[src/rtl/snn_pkg.sv]
// Shared types and constants for the spiking-layer controller and its neuron datapath.
// Latency: none (declarations only).
// Backpressure: none (declarations only).
package snn_pkg;

  localparam int SNN_SIZE        = 8;
  localparam int SNN_NUM_INPUTS  = 16;
  localparam int SNN_NUM_OUTPUTS = 4;

  typedef enum logic [2:0] {
    ST_IDLE  = 3'd0,
    ST_ACCUM = 3'd1,
    ST_DRAIN = 3'd2,
    ST_DECAY = 3'd3,
    ST_DONE  = 3'd4
  } snn_state_t;

  // Index/address width for n entries, never narrower than one bit
  function automatic int snn_clog2_min1(input int n);
    return (n > 1) ? $clog2(n) : 1;
  endfunction

endpackage

[src/rtl/snn_layer_ctrl_neuron.sv]
// Neuron datapath: accumulate (v+w, wraps) or decay/fire (v*beta truncated, fire if > v_th, reset to 0 on fire).
// Latency: purely combinational; the caller registers v_mem_out.
// Backpressure: none; evaluated every cycle.
module neuron #(
  parameter int SIZE = 8
) (
  input  logic            function_sel,
  input  logic [SIZE-1:0] v_mem_in,
  input  logic [SIZE-1:0] weight,
  input  logic [SIZE-1:0] beta,
  input  logic [SIZE-1:0] v_th,
  output logic [SIZE-1:0] v_mem_out,
  output logic            spike
);

  logic [SIZE-1:0] w_sum;
  logic [SIZE-1:0] w_decayed;
  logic            w_fire;

  // Both results are computed in SIZE-bit context so carries and high product bits drop naturally
  assign w_sum     = v_mem_in + weight;
  assign w_decayed = v_mem_in * beta;
  assign w_fire    = (w_decayed > v_th);

  assign v_mem_out = function_sel ? (w_fire ? '0 : w_decayed) : w_sum;
  assign spike     = function_sel & w_fire;

endmodule

[src/rtl/snn_layer_ctrl.sv]
// Time-step controller for one fully connected spiking layer; owns the membrane register file and one shared neuron.
// Latency: out_valid 2 + NUM_OUTPUTS + sum_i(spk[i] ? NUM_OUTPUTS : 1) cycles after start is accepted.
// Backpressure: none; one weight read per cycle, start ignored while busy. Optional SNN_SPIKE_COUNT_EN adds fire counters.
module snn_layer_ctrl
  import snn_pkg::*;
#(
  parameter int SIZE        = SNN_SIZE,
  parameter int NUM_INPUTS  = SNN_NUM_INPUTS,
  parameter int NUM_OUTPUTS = SNN_NUM_OUTPUTS,
  parameter int ADDR_W      = snn_clog2_min1(NUM_INPUTS * NUM_OUTPUTS)
) (
  input  logic                     wb_clk_i,
  input  logic                     wb_rst_i,
  input  logic                     start,
  input  logic [NUM_INPUTS-1:0]    spike_in,
  input  logic [SIZE-1:0]          beta,
  input  logic [SIZE-1:0]          v_th,
  input  logic                     vmem_clear,
`ifdef SNN_SPIKE_COUNT_EN
  input  logic                     count_clear,
  output logic [NUM_OUTPUTS*8-1:0] spike_count,
`endif
  output logic                     weight_rd_en,
  output logic [ADDR_W-1:0]        weight_addr,
  input  logic [SIZE-1:0]          weight_data,
  output logic                     busy,
  output logic [NUM_OUTPUTS-1:0]   spike_out,
  output logic                     out_valid
);

  localparam int IW = snn_clog2_min1(NUM_INPUTS);
  localparam int JW = snn_clog2_min1(NUM_OUTPUTS);

  snn_state_t             r_state;
  logic [NUM_INPUTS-1:0]  r_spk_q;
  logic [IW-1:0]          r_i;
  logic [JW-1:0]          r_j;
  logic [JW-1:0]          r_j_d;
  logic                   r_apply_vld;
  logic [SIZE-1:0]        r_vmem [NUM_OUTPUTS];
  logic [NUM_OUTPUTS-1:0] r_spk_acc;
  logic [NUM_OUTPUTS-1:0] r_spike_out;
  logic                   r_out_valid;
  logic                   r_busy;

  logic                   w_decay;
  logic [SIZE-1:0]        w_nrn_vin;
  logic [SIZE-1:0]        w_nrn_vout;
  logic                   w_nrn_spike;
  logic                   w_last_i;
  logic                   w_last_j;
  logic                   w_row_end;
  logic [NUM_OUTPUTS-1:0] w_spk_next;

  // The single neuron serves the apply stage (accumulate) and the decay pass; they never overlap thanks to DRAIN
  assign w_decay   = (r_state == ST_DECAY);
  assign w_nrn_vin = w_decay ? r_vmem[r_j] : r_vmem[r_j_d];

  neuron #(.SIZE(SIZE)) u_neuron (
    .function_sel (w_decay),
    .v_mem_in     (w_nrn_vin),
    .weight       (weight_data),
    .beta         (beta),
    .v_th         (v_th),
    .v_mem_out    (w_nrn_vout),
    .spike        (w_nrn_spike)
  );

  assign w_last_i  = (r_i == IW'(NUM_INPUTS - 1));
  assign w_last_j  = (r_j == JW'(NUM_OUTPUTS - 1));
  // A silent input lane costs one cycle; an active lane costs one cycle per output neuron
  assign w_row_end = !r_spk_q[r_i] || w_last_j;

  // Read strobe/address decode straight from registered state so read data lands exactly in the apply cycle
  assign weight_rd_en = (r_state == ST_ACCUM) && r_spk_q[r_i];
  assign weight_addr  = (r_state == ST_ACCUM)
                        ? (ADDR_W'(r_i) * ADDR_W'(NUM_OUTPUTS) + ADDR_W'(r_j))
                        : '0;

  // Spike vector including the neuron decided in the current cycle, published on entry to DONE
  always_comb begin
    w_spk_next      = r_spk_acc;
    w_spk_next[r_j] = w_nrn_spike;
  end

  assign busy      = r_busy;
  assign spike_out = r_spike_out;
  assign out_valid = r_out_valid;

  // Step FSM, membrane register file and registered outputs
  always_ff @(posedge wb_clk_i) begin
    if (wb_rst_i) begin
      r_state     <= ST_IDLE;
      r_spk_q     <= '0;
      r_i         <= '0;
      r_j         <= '0;
      r_j_d       <= '0;
      r_apply_vld <= 1'b0;
      r_spk_acc   <= '0;
      r_spike_out <= '0;
      r_out_valid <= 1'b0;
      r_busy      <= 1'b0;
      for (int k = 0; k < NUM_OUTPUTS; k++) r_vmem[k] <= '0;
    end else begin
      r_out_valid <= 1'b0;
      r_apply_vld <= 1'b0;
      // Apply stage: weight_data answers the read issued last cycle
      if (r_apply_vld) r_vmem[r_j_d] <= w_nrn_vout;

      case (r_state)
        ST_IDLE: begin
          // Clear lands at the accept edge, so a simultaneous start accumulates from zero
          if (vmem_clear) begin
            for (int k = 0; k < NUM_OUTPUTS; k++) r_vmem[k] <= '0;
          end
          if (start) begin
            r_spk_q <= spike_in;
            r_i     <= '0;
            r_j     <= '0;
            r_busy  <= 1'b1;
            r_state <= ST_ACCUM;
          end
        end
        ST_ACCUM: begin
          if (r_spk_q[r_i]) begin
            r_apply_vld <= 1'b1;
            r_j_d       <= r_j;
            r_j         <= w_last_j ? '0 : r_j + JW'(1);
          end
          if (w_row_end) begin
            if (w_last_i) r_state <= ST_DRAIN;
            else          r_i     <= r_i + IW'(1);
          end
        end
        ST_DRAIN: begin
          r_j     <= '0;
          r_state <= ST_DECAY;
        end
        ST_DECAY: begin
          r_vmem[r_j]    <= w_nrn_vout;
          r_spk_acc[r_j] <= w_nrn_spike;
          if (w_last_j) begin
            r_spike_out <= w_spk_next;
            r_out_valid <= 1'b1;
            r_state     <= ST_DONE;
          end else begin
            r_j <= r_j + JW'(1);
          end
        end
        ST_DONE: begin
          r_busy  <= 1'b0;
          r_i     <= '0;
          r_j     <= '0;
          r_state <= ST_IDLE;
        end
        default: r_state <= ST_IDLE;
      endcase
    end
  end

`ifdef SNN_SPIKE_COUNT_EN
  logic [7:0] r_cnt [NUM_OUTPUTS];

  // Per-neuron fire counters, saturating at 255, clearable only while idle
  always_ff @(posedge wb_clk_i) begin
    if (wb_rst_i) begin
      for (int k = 0; k < NUM_OUTPUTS; k++) r_cnt[k] <= '0;
    end else if ((r_state == ST_IDLE) && count_clear) begin
      for (int k = 0; k < NUM_OUTPUTS; k++) r_cnt[k] <= '0;
    end else if (w_decay && w_nrn_spike && (r_cnt[r_j] != 8'hFF)) begin
      r_cnt[r_j] <= r_cnt[r_j] + 8'd1;
    end
  end

  for (genvar g = 0; g < NUM_OUTPUTS; g++) begin : g_cnt
    assign spike_count[g*8 +: 8] = r_cnt[g];
  end
`endif

endmodule

[config.mk]
export PLATFORM = ihp-sg13g2
export DESIGN_NAME = snn_layer_ctrl
export DESIGN_NICKNAME = d
export VERILOG_FILES = /design/src/rtl/snn_pkg.sv /design/src/rtl/snn_layer_ctrl_neuron.sv /design/src/rtl/snn_layer_ctrl.sv
export SDC_FILE = /design/constraint.sdc
export NUM_CORES = 1
export LEC_CHECK = 0
export BUFFER_PORTS_ARGS = -buffer_cell sg13g2_buf_2
export CELL_PAD_IN_SITES_DETAIL_PLACEMENT = 1
export CELL_PAD_IN_SITES_GLOBAL_PLACEMENT = 2
export CORE_ASPECT_RATIO = 0.7
export CORE_UTILIZATION = 40
export DETAILED_ROUTE_END_ITERATION = 8
export GPL_ROUTABILITY_DRIVEN = 0
export GPL_TIMING_DRIVEN = 1
export PLACE_DENSITY_LB_ADDON = 0.1
export SYNTH_ARGS = -nofsm -noshare
export SYNTH_HDL_FRONTEND = slang
export SYNTH_SLANG_ARGS = --single-unit
[constraint.sdc]
create_clock -name wb_clk_i -period 3.5 [get_ports wb_clk_i]
set_clock_uncertainty 0.05 [all_clocks]
set_input_delay 0.175 -clock wb_clk_i [delete_from_list [all_inputs] [get_ports wb_clk_i]]
set_output_delay 0.175 -clock wb_clk_i [all_outputs]
set_load 0.02 [all_outputs]
==> results of run 1 <==
-- cell type report --
type | count | share of cell area (%)
Clock inverter | 7 | 0.303
Tie cell | 73 | 4.21
Multi-Input combinational cell | 580 | 49.9
Inverter | 26 | 1.13
Clock buffer | 17 | 5.96
Timing Repair Buffer | 138 | 10.1
Sequential cell | 73 | 28.4
-- flip-flops by register name, indices dropped and copies added (netlist names), named ones only --
register	count
r_vmem	32
r_spk_q	16
r_i	4
spike_out	4
r_spk_acc	3
r_state	3
r_j	2
r_j_d	2
busy	1
out_valid	1
r_apply_vld	1
-- worst paths after layout --
path,cells after the start,from,endpoint,slack [ps]
hold reg to reg,2,spike_out[1],spike_out[1],250
setup / recovery,18,flop,r_spk_acc[2],150
setup reg to reg,18,flop,r_spk_acc[2],150
hold / removal,3,spike_in[3],r_spk_q[3],10
-- routing by layer --
layer | vias up | share of wire [%] | routed length, µm
Metal5 | - | 0.081 | 22
Metal4 | 7 | 2.6 | 707
Metal3 | 119 | 46 | 12600
Metal2 | 2623 | 51 | 13900
Metal1 | 2932 | - | -
-- cells by family (layout without fill, tap and decap cells) --
family	after synthesis	count (layout)
AND/OR/NAND/NOR	313	313
other	1	73
flip-flops	73	73
multiplexers	34	34
XOR/XNOR	53	53
AO/OA/AOI/OAI	180	180
buffers and inverters	90	188
-- through the flow --
stage	setup TNS, ps	setup WS, ps
5_1_grt	-1.44	-1.44
2_1_floorplan	0	680
6_report	0	155
3_5_place_dp	0	92.2
4_1_cts	0	55.6
3_3_place_gp	0	172
-- power by group --
| group | internal (W) | switching (W) | total (W) |
|---|---|---|---|
| registers | 0.00118 | 0.0000224 | 0.00120 |
| clock network | 0.000690 | 0.000310 | 0.00100 |
| logic | 0.000198 | 0.000271 | 0.000469 |
-- worst reg2reg max path: stages, from the launching register on --
cell and delay (ps):
dfrbpq_1 260, buf_2 160, mux4_1 280, mux2_1 210, buf_1 140, a22oi_1 100
o21ai_1 110, a21oi_1 210, xor2_1 180, xnor2_1 120, xnor2_1 150, buf_1 150
nor2_1 80, o21ai_1 220, xnor2_1 120, a221oi_1 250, buf_8 150, buf_2 140
a21o_1 130
-- synth_stat cells (all sizes together) (17+ instances only) --
library cell,number,share of area [%]
nand2,130,8.9
dfrbpq,73,33
buf,64,6.9
a21oi,61,5.2
o21ai,54,4.6
nor2,46,3.1
xnor2,37,5.0
a22oi,34,3.4
and2,27,2.3
inv,26,1.3
nand3,24,2.0
mux4,20,7.1
a21o,17,2.0
-- timing repair --
item	in CTS	in global routing
hold buffers	13	0
setup endpoints to repair	0	31
endpoints found under the hold margin	13	0
resized for setup	0	7
setup buffers	0	8
==> results.cfg, run 1 <==
[run_status]
status = complete, but fails checks
failed_checks = max-fanout violations

[cts]
clockBufferDepth = 2
clk_pin_slew_ps = 30
cts.htree.levels = 4
cts_tree = built
clock_sinks = 73
cts_root_buf = buf_8
cts-buffers-inserted = 17
clock_latency_ps = 300

[worst_setup_path]
cp_top_family = compound AO/OA/AOI/OAI gates
worstPathRequired_ps = 3630
critical_path_arrival_ps = 3470
crit_slowest_cell = mux4_1
criticalPathCategory = reg -> reg
path_cells = buf_2 > mux4_1 > mux2_1 > buf_1 > a22oi_1 > o21ai_1 > a21oi_1 > xor2_1 > xnor2_1 > xnor2_1 > buf_1 > nor2_1 > o21ai_1 > xnor2_1 > a221oi_1 > buf_8 > buf_2 > a21o_1
critPathMostFrequentCell = xnor2_1
cp_num_buf_inv = 5
crit_fanout = 8
slowest_delay_ps = 280
end_kind = flop
start_kind = flop

[global_routing]
globalRoutemetal4Util_pct = 0.0114
gr-usage-metal3_pct = 15.1
grt_pass1_vias = 6061
grt_pass1_wl_um = 42000
track_usage_pct = 9.25
antenna_found_initial = 0
busiest_layer = Metal2
grt_max_degree = 17
grt_util_metal2_pct = 22.8
grt_overflow_total = 0

[logic_synthesis]
synth_ff_type = dfrbpq_1
synth.area.mux_share_pct = 9.47
synth_comb_area_leader = simple AND/OR/NAND/NOR gates
ys_seq_elements = 73
syn-cell-area_um2 = 10700
syn_inst = 744
synth_compound_area_share_pct = 17.1
syn_avg_cell_area_um2 = 14.4
synth_seq_area_share_pct = 33.3
synthXorXnorAreaFrac_pct = 7.17
synth_cell_types = 33
synthSimpleGateAreaFrac_pct = 24.7
ys_warn_count = 1

[sta]
drv_fanout = 1
worst_hold_slack_ps = 14.6
tightest_slew_ps = 462
hold_viol = 0
final-max-slew-violation-count = 0
max_slew_margin_pct = 81.6
setup_viol = 0
period_minus_slack_ps = 3350
layout_worst_path_cycle_share_pct = 95.6
clock.fmax_ghz = 0.299

[floorplan]
ioPinCount = 57
taps = 0
die_area_um2 = 39700
die-width_um = 231
core_area_um2 = 25800
die_y_um = 172
rows = 35
start_util_pct = 41.5

[finish]
fillers = 1840
fin_area_um2 = 12600
regArea_um2 = 3580
syn_to_final_growth_pct = 17.2
final_cells = 914
finish.utilization_pct = 48.7
multi_input_area_um2 = 6280
nNetsFinal = 953
n_antenna_cell = 0
drive_above_1_share_pct = 10.3
mostFrequentLayoutCells = 126 x nand2_1, 73 x dfrbpq_1, 73 x tiehi, 68 x buf_2, 60 x a21oi_1
mostFrequentLayoutCell = nand2_1

[drt]
post_drt_wl_per_cell_um = 29.8
vias = 5681
drt-pass1-iter-count = 4
first_iter_violations = 352
drt-total-wl_um = 27300
vias_per_cell = 6.22
ant_nets = 0
drcViolationCount = 0

[flow_run]
cap_violations = 0

[pwr]
power_w = 0.00267
cellPowerDensity_nw_per_um2 = 213
p_leak_nw = 802
ir_drop_mv = 3.76

[hold_path]
hp-class = in -> reg

[placed_design]
place_hpwl_um = 21600
dp.cells = 869
placed_area_um2 = 11500
io_buffers = 56
No activity file was read; power rests on OpenSTA's default activity.
==> run 2: changes to the inputs <==
--- a/config.mk
+++ b/config.mk
@@ -6,14 +6,16 @@
 export NUM_CORES = 1
 export LEC_CHECK = 0
 export BUFFER_PORTS_ARGS = -buffer_cell sg13g2_buf_2
+export CAP_MARGIN = 10
 export CELL_PAD_IN_SITES_DETAIL_PLACEMENT = 1
 export CELL_PAD_IN_SITES_GLOBAL_PLACEMENT = 2
 export CORE_ASPECT_RATIO = 0.7
-export CORE_UTILIZATION = 40
+export CORE_UTILIZATION = 36
 export DETAILED_ROUTE_END_ITERATION = 8
 export GPL_ROUTABILITY_DRIVEN = 0
 export GPL_TIMING_DRIVEN = 1
 export PLACE_DENSITY_LB_ADDON = 0.1
+export REMOVE_ABC_BUFFERS = 1
 export SYNTH_ARGS = -nofsm -noshare
 export SYNTH_HDL_FRONTEND = slang
 export SYNTH_SLANG_ARGS = --single-unit
==> constraint.sdc (replaced) <==
create_clock -name wb_clk_i -period 2.9 [get_ports wb_clk_i]
set_clock_uncertainty 0.05 [all_clocks]
set_input_delay 0.145 -clock wb_clk_i [delete_from_list [all_inputs] [get_ports wb_clk_i]]
set_output_delay 0.145 -clock wb_clk_i [all_outputs]
set_load 0.02 [all_outputs]
==> results.cfg, run 2 (same netlist as run 1, synthesis figures left out) <==
[drt]
drt-total-wl_um = 29000
post_drt_wl_per_cell_um = 28.6
route.metal3.wl_um = 13800
vias_per_cell = 6.02
ant_nets = 0
metal2_length_um = 14600
vias = 6109
first_iter_violations = 331
wl_metal4_um = 649
drt-pass1-iter-count = 4
drcViolationCount = 0

[global_routing]
antenna_found_initial = 0
track_usage_pct = 9.06
grt_max_degree = 17
grt_pass1_vias = 6581
grt_overflow_total = 0
grt_pass1_wl_um = 45300

[sta]
drv_fanout = 1
layout_worst_path_cycle_share_pct = 99.8
period_minus_slack_ps = 2900
tightest_slew_ps = 434
hold_viol = 0
setup_viol = 0
final-max-slew-violation-count = 0
max_slew_margin_pct = 82.7
fin_ws_ps = 4.41
rsz0062_at_grt = true
clock.fmax_ghz = 0.345

[run_status]
failed_checks = max-fanout violations
status = complete, but fails checks

[finish]
fin_area_um2 = 13700
largest_register_ffs = 32
drive_above_1_share_pct = 14.2
mostFrequentLayoutCell = nand2_1
regMostFlops = r_vmem
final_cells = 1014
syn_to_final_growth_pct = 27.9
nNetsFinal = 1053
mostFrequentLayoutCells = 121 x nand2_1, 120 x buf_1, 82 x buf_2, 73 x tiehi, 71 x dfrbpq_1
largest_registers = r_vmem (32), r_spk_q (16)
n_antenna_cell = 0

[worst_setup_path]
critPathMostFrequentCell = buf_8
crit_fanout = 8
start_kind = flop
worstPathRequired_ps = 3030
slowest_delay_ps = 240
path_cells = buf_8 > mux4_1 > mux2_2 > buf_1 > nand2_1 > buf_2 > a221oi_1 > nor4_2 > xnor2_1 > xnor2_1 > buf_8 > xor2_1 > nor2_2 > nor4_2 > a22oi_1 > a221oi_1 > buf_8 > buf_16 > a21o_1
critical_path_arrival_ps = 3020
end_kind = flop
crit_slowest_cell = mux4_1
criticalPathCategory = reg -> reg

[floorplan]
die_y_um = 179
start_util_pct = 37.3
taps = 0
die_area_um2 = 43300
die-width_um = 241
ioPinCount = 57
core_area_um2 = 28800
rows = 37

[placed_design]
placed_area_um2 = 12200
dp.cells = 938
io_buffers = 56
dp_slack_ps = -143
place_hpwl_um = 22900

[pwr]
p_int_w = 0.00256
seqPwrFrac_pct = 43.8
p_sw_w = 0.000745
p_leak_nw = 918
cellPowerDensity_nw_per_um2 = 241
switching_share_pct = 22.5
ir_drop_mv = 6.30
p_comb_share_pct = 20.0
clkPwrFrac_pct = 36.2
power_w = 0.00331

[cts]
clockBufferDepth = 2
cts_root_buf = buf_8
clock_sinks = 73
clk_pin_slew_ps = 30
cts_tree = built
clock_latency_ps = 290
cts-buffers-inserted = 17
cts.htree.levels = 4

[hold_path]
hp-class = in -> reg

[flow_run]
cap_violations = 0
## run 2: cell count changes in the layout (fill, tap and decap cells not counted), sizes merged
cell	previous run	this run
buf	142	239
dlygate4sd3	13	16
## run 2: timing repair
| action | 4_1_cts | 5_1_grt |
|---|---|---|
| pin swaps | 11 | 47 |
| hold endpoints to repair | 16 | 0 |
| setup buffers | 13 | 24 |
| hold buffers | 16 | 0 |
| endpoints found under the setup margin | 32 | 36 |
| resized for setup | 14 | 30 |
## run 2: layer usage
| metal | track usage, % | part of all wire, % |
|---|---|---|
| Metal2 | 21.3 | 50 |
| Metal3 | 15.6 | 47 |
| Metal4 | 0 | 2.2 |
| Metal5 | 0 | 0.055 |
## run 2: layout make-up
class | count | area (µm²)
Clock buffer | 17 | 749
Tie cell | 73 | 530
Fill cell | 2065 | 15100
Clock inverter | 7 | 38.1
Timing Repair Buffer | 238 | 2330
Inverter | 26 | 142
Sequential cell | 73 | 3580
Multi-Input combinational cell | 580 | 6350
## run 2: worst paths after layout
kind | cells past startpoint | slack (ps) | from | endpoint
hold reg to reg | 2 | 240 | busy | busy
setup reg to reg | 19 | 4 | flop | r_spk_acc[2]
hold / removal | 3 | 20 | start | busy
setup / recovery | 19 | 4 | flop | r_spk_acc[2]
## run 2: stage by stage
step	TNS [ps]	utilization, %	hold WS (ps)
final	0	47.7	22.7
after global routing	-7190	47.7	33.5
after CTS	0	46.6	5.54
after detailed placement	-3300	42.4	236
after global placement	-61.3	42.4	228
after floorplan	-49320	-	148
## run 2: worst max-delay path: cells and delay by family (launching register included)
kind	cells	cell delay, ps
DFF	1	190
xor gates and xnor gates	3	460
muxes	2	420
buffers and inverters	6	660
and+or+nand+nor	4	520
AOI/OAI and AO/OA	4	480
## run 2: power groups by stage
stage	registers (W)	clock network, W	logic, W
floorplan	0.00147	0	0.000344
global route	0.00145	0.00126	0.000724
global placement	0.00146	0	0.000583
CTS	0.00145	0.00122	0.000632
detailed placement	0.00146	0	0.000601
finish	0.00145	0.00120	0.000662
==> run 3: changes to the inputs <==
--- a/config.mk
+++ b/config.mk
@@ -11,6 +11,7 @@
 export CELL_PAD_IN_SITES_GLOBAL_PLACEMENT = 2
 export CORE_ASPECT_RATIO = 0.7
 export CORE_UTILIZATION = 36
+export CTS_BUF_LIST = sg13g2_buf_16
 export DETAILED_ROUTE_END_ITERATION = 8
 export GPL_ROUTABILITY_DRIVEN = 0
 export GPL_TIMING_DRIVEN = 1
==> results.cfg, run 3 (same netlist as run 1, synthesis figures left out) <==
[cts]
cts-buffers-inserted = 17
clock_latency_ps = 210
hold_buffers = 0
cts_tree = built
clock_sinks = 73
clockBufferDepth = 2
cts_root_buf = buf_16
clk_pin_slew_ps = 20
cts.htree.levels = 4

[worst_setup_path]
crit_fanout = 8
end_kind = flop
crit_slowest_cell = mux4_1
start_kind = flop
path_cells = buf_8 > mux4_1 > mux2_2 > buf_8 > a22oi_1 > o21ai_1 > xnor2_1 > buf_1 > a21oi_2 > o21ai_1 > o21ai_1 > a221oi_1 > xnor2_1 > buf_8 > xnor2_1 > a221oi_1 > buf_8 > buf_16 > a21o_1
critPathMostFrequentCell = buf_8
critical_path_arrival_ps = 2950
worstPathRequired_ps = 2950
slowest_delay_ps = 250
criticalPathCategory = reg -> reg

[placed_design]
placed_area_um2 = 12200
dp.cells = 938
io_buffers = 56
place_hpwl_um = 22900

[pwr]
p_sw_w = 0.000743
p_leak_nw = 932
clkPwrFrac_pct = 36.7
cellPowerDensity_nw_per_um2 = 246
seqPwrFrac_pct = 43.7
ir_drop_mv = 6.23
p_comb_share_pct = 19.6
p_int_w = 0.00258
switching_share_pct = 22.4

[drt]
wl_metal4_um = 355
drcViolationCount = 0
vias = 6008
ant_nets = 0
route.metal3.wl_um = 13800
metal2_length_um = 14500
vias_per_cell = 6.02
drt-pass1-iter-count = 4
drt-total-wl_um = 28600
first_iter_violations = 307
post_drt_wl_per_cell_um = 28.7

[sta]
clock.fmax_ghz = 0.344
rsz0062_at_grt = true
setup_viol = 4
drv_fanout = 1
layout_worst_path_cycle_share_pct = 100
tightest_slew_ps = 427
hold_viol = 0
final-max-slew-violation-count = 0
max_slew_margin_pct = 83.0
setup_tns_ps = -17.2
fin_ws_ps = -8.43
period_minus_slack_ps = 2910

[floorplan]
die-width_um = 241
die_area_um2 = 43300
core_area_um2 = 28800
rows = 37
start_util_pct = 37.3
ioPinCount = 57
die_y_um = 179
taps = 0

[global_routing]
grt_max_degree = 17
grt_overflow_total = 0
track_usage_pct = 8.90
antenna_found_initial = 0
grt_pass1_vias = 6500
grt_pass1_wl_um = 44500

[hold_path]
hp-class = in -> reg

[finish]
mostFrequentLayoutCell = nand2_1
syn_to_final_growth_pct = 25.8
multi_input_area_um2 = 6350
finish.utilization_pct = 46.9
fillers = 2065
mostFrequentLayoutCells = 122 x nand2_1, 116 x buf_1, 86 x buf_2, 73 x tiehi, 71 x dfrbpq_1
n_antenna_cell = 0
fin_area_um2 = 13500
drive_above_1_share_pct = 14.8
final_cells = 998
largest_registers = r_vmem (32), r_spk_q (16)
largest_register_ffs = 32
regMostFlops = r_vmem
nNetsFinal = 1037
regArea_um2 = 3580

[run_status]
status = complete, but fails checks
failed_checks = max-fanout violations, negative setup slack

[flow_run]
cap_violations = 0
==> run 3: layout make-up <==
class / count / area share (%)
flip-flops and latches: 73 / 26.5
inverters: 26 / 1.05
clock inverters: 7 / 0.282
repair buffers: 222 / 15.5
multi-input cells: 580 / 47.1
clock buffers: 17 / 5.71
tie cells: 73 / 3.92
==> run 3: routing by layer <==
| layer | part of all wire [%] | track usage [%] |
|---|---|---|
| Metal2 | 51 | 20.7 |
| Metal3 | 48 | 15.5 |
| Metal5 | 0 | 0 |
| Metal4 | 1.2 | 0 |
==> run 3: final timing paths <==
path / end / slack [ps] / startpoint / depth (start not counted)
worst max register to register: r_spk_acc[2] / -8 / flop / 19
worst min register to register: busy / 240 / busy / 2
worst max-delay path: r_spk_acc[2] / -8 / flop / 19
worst min-delay path: r_spk_q[12] / 50 / spike_in[12] / 3
==> run 3: repair_timing <==
| item | in CTS | in global routing |
|---|---|---|
| setup endpoints to repair | 32 | 36 |
| setup buffers | 11 | 27 |
| gates cloned | 0 | 0 |
| pin swaps | 10 | 55 |
| gates resized for setup | 13 | 33 |
==> run 3: power groups by stage <==
stage,clock network (W),registers [W],logic (W)
finish,0.00122,0.00145,0.000651
global route,0.00127,0.00145,0.000712
CTS,0.00124,0.00145,0.000617
detailed placement,0,0.00146,0.000601
global placement,0,0.00146,0.000583
floorplan,0,0.00147,0.000344
==> run 3: worst max-delay path: cells and delay by family, from the launching register on <==
| kind | cells | cell delay [ps] |
|---|---|---|
| multiplexers | 2 | 420 |
| flip-flops | 1 | 190 |
| AO/OA/AOI/OAI | 8 | 1070 |
| XOR/XNOR | 3 | 390 |
| buffers and inverters | 6 | 690 |
==> run 3: per-stage QoR <==
| step | hold slack [ps] | power, W | worst slack, ps |
|---|---|---|---|
| floorplan | 148 | 0.00181 | -1580 |
| global placement | 228 | 0.00204 | -19.2 |
| detailed placement | 236 | 0.00206 | -143 |
| CTS | 27.3 | 0.00330 | 0.168 |
| global route | 18.6 | 0.00344 | -246 |
| finish | 54.2 | 0.00332 | -8.43 |
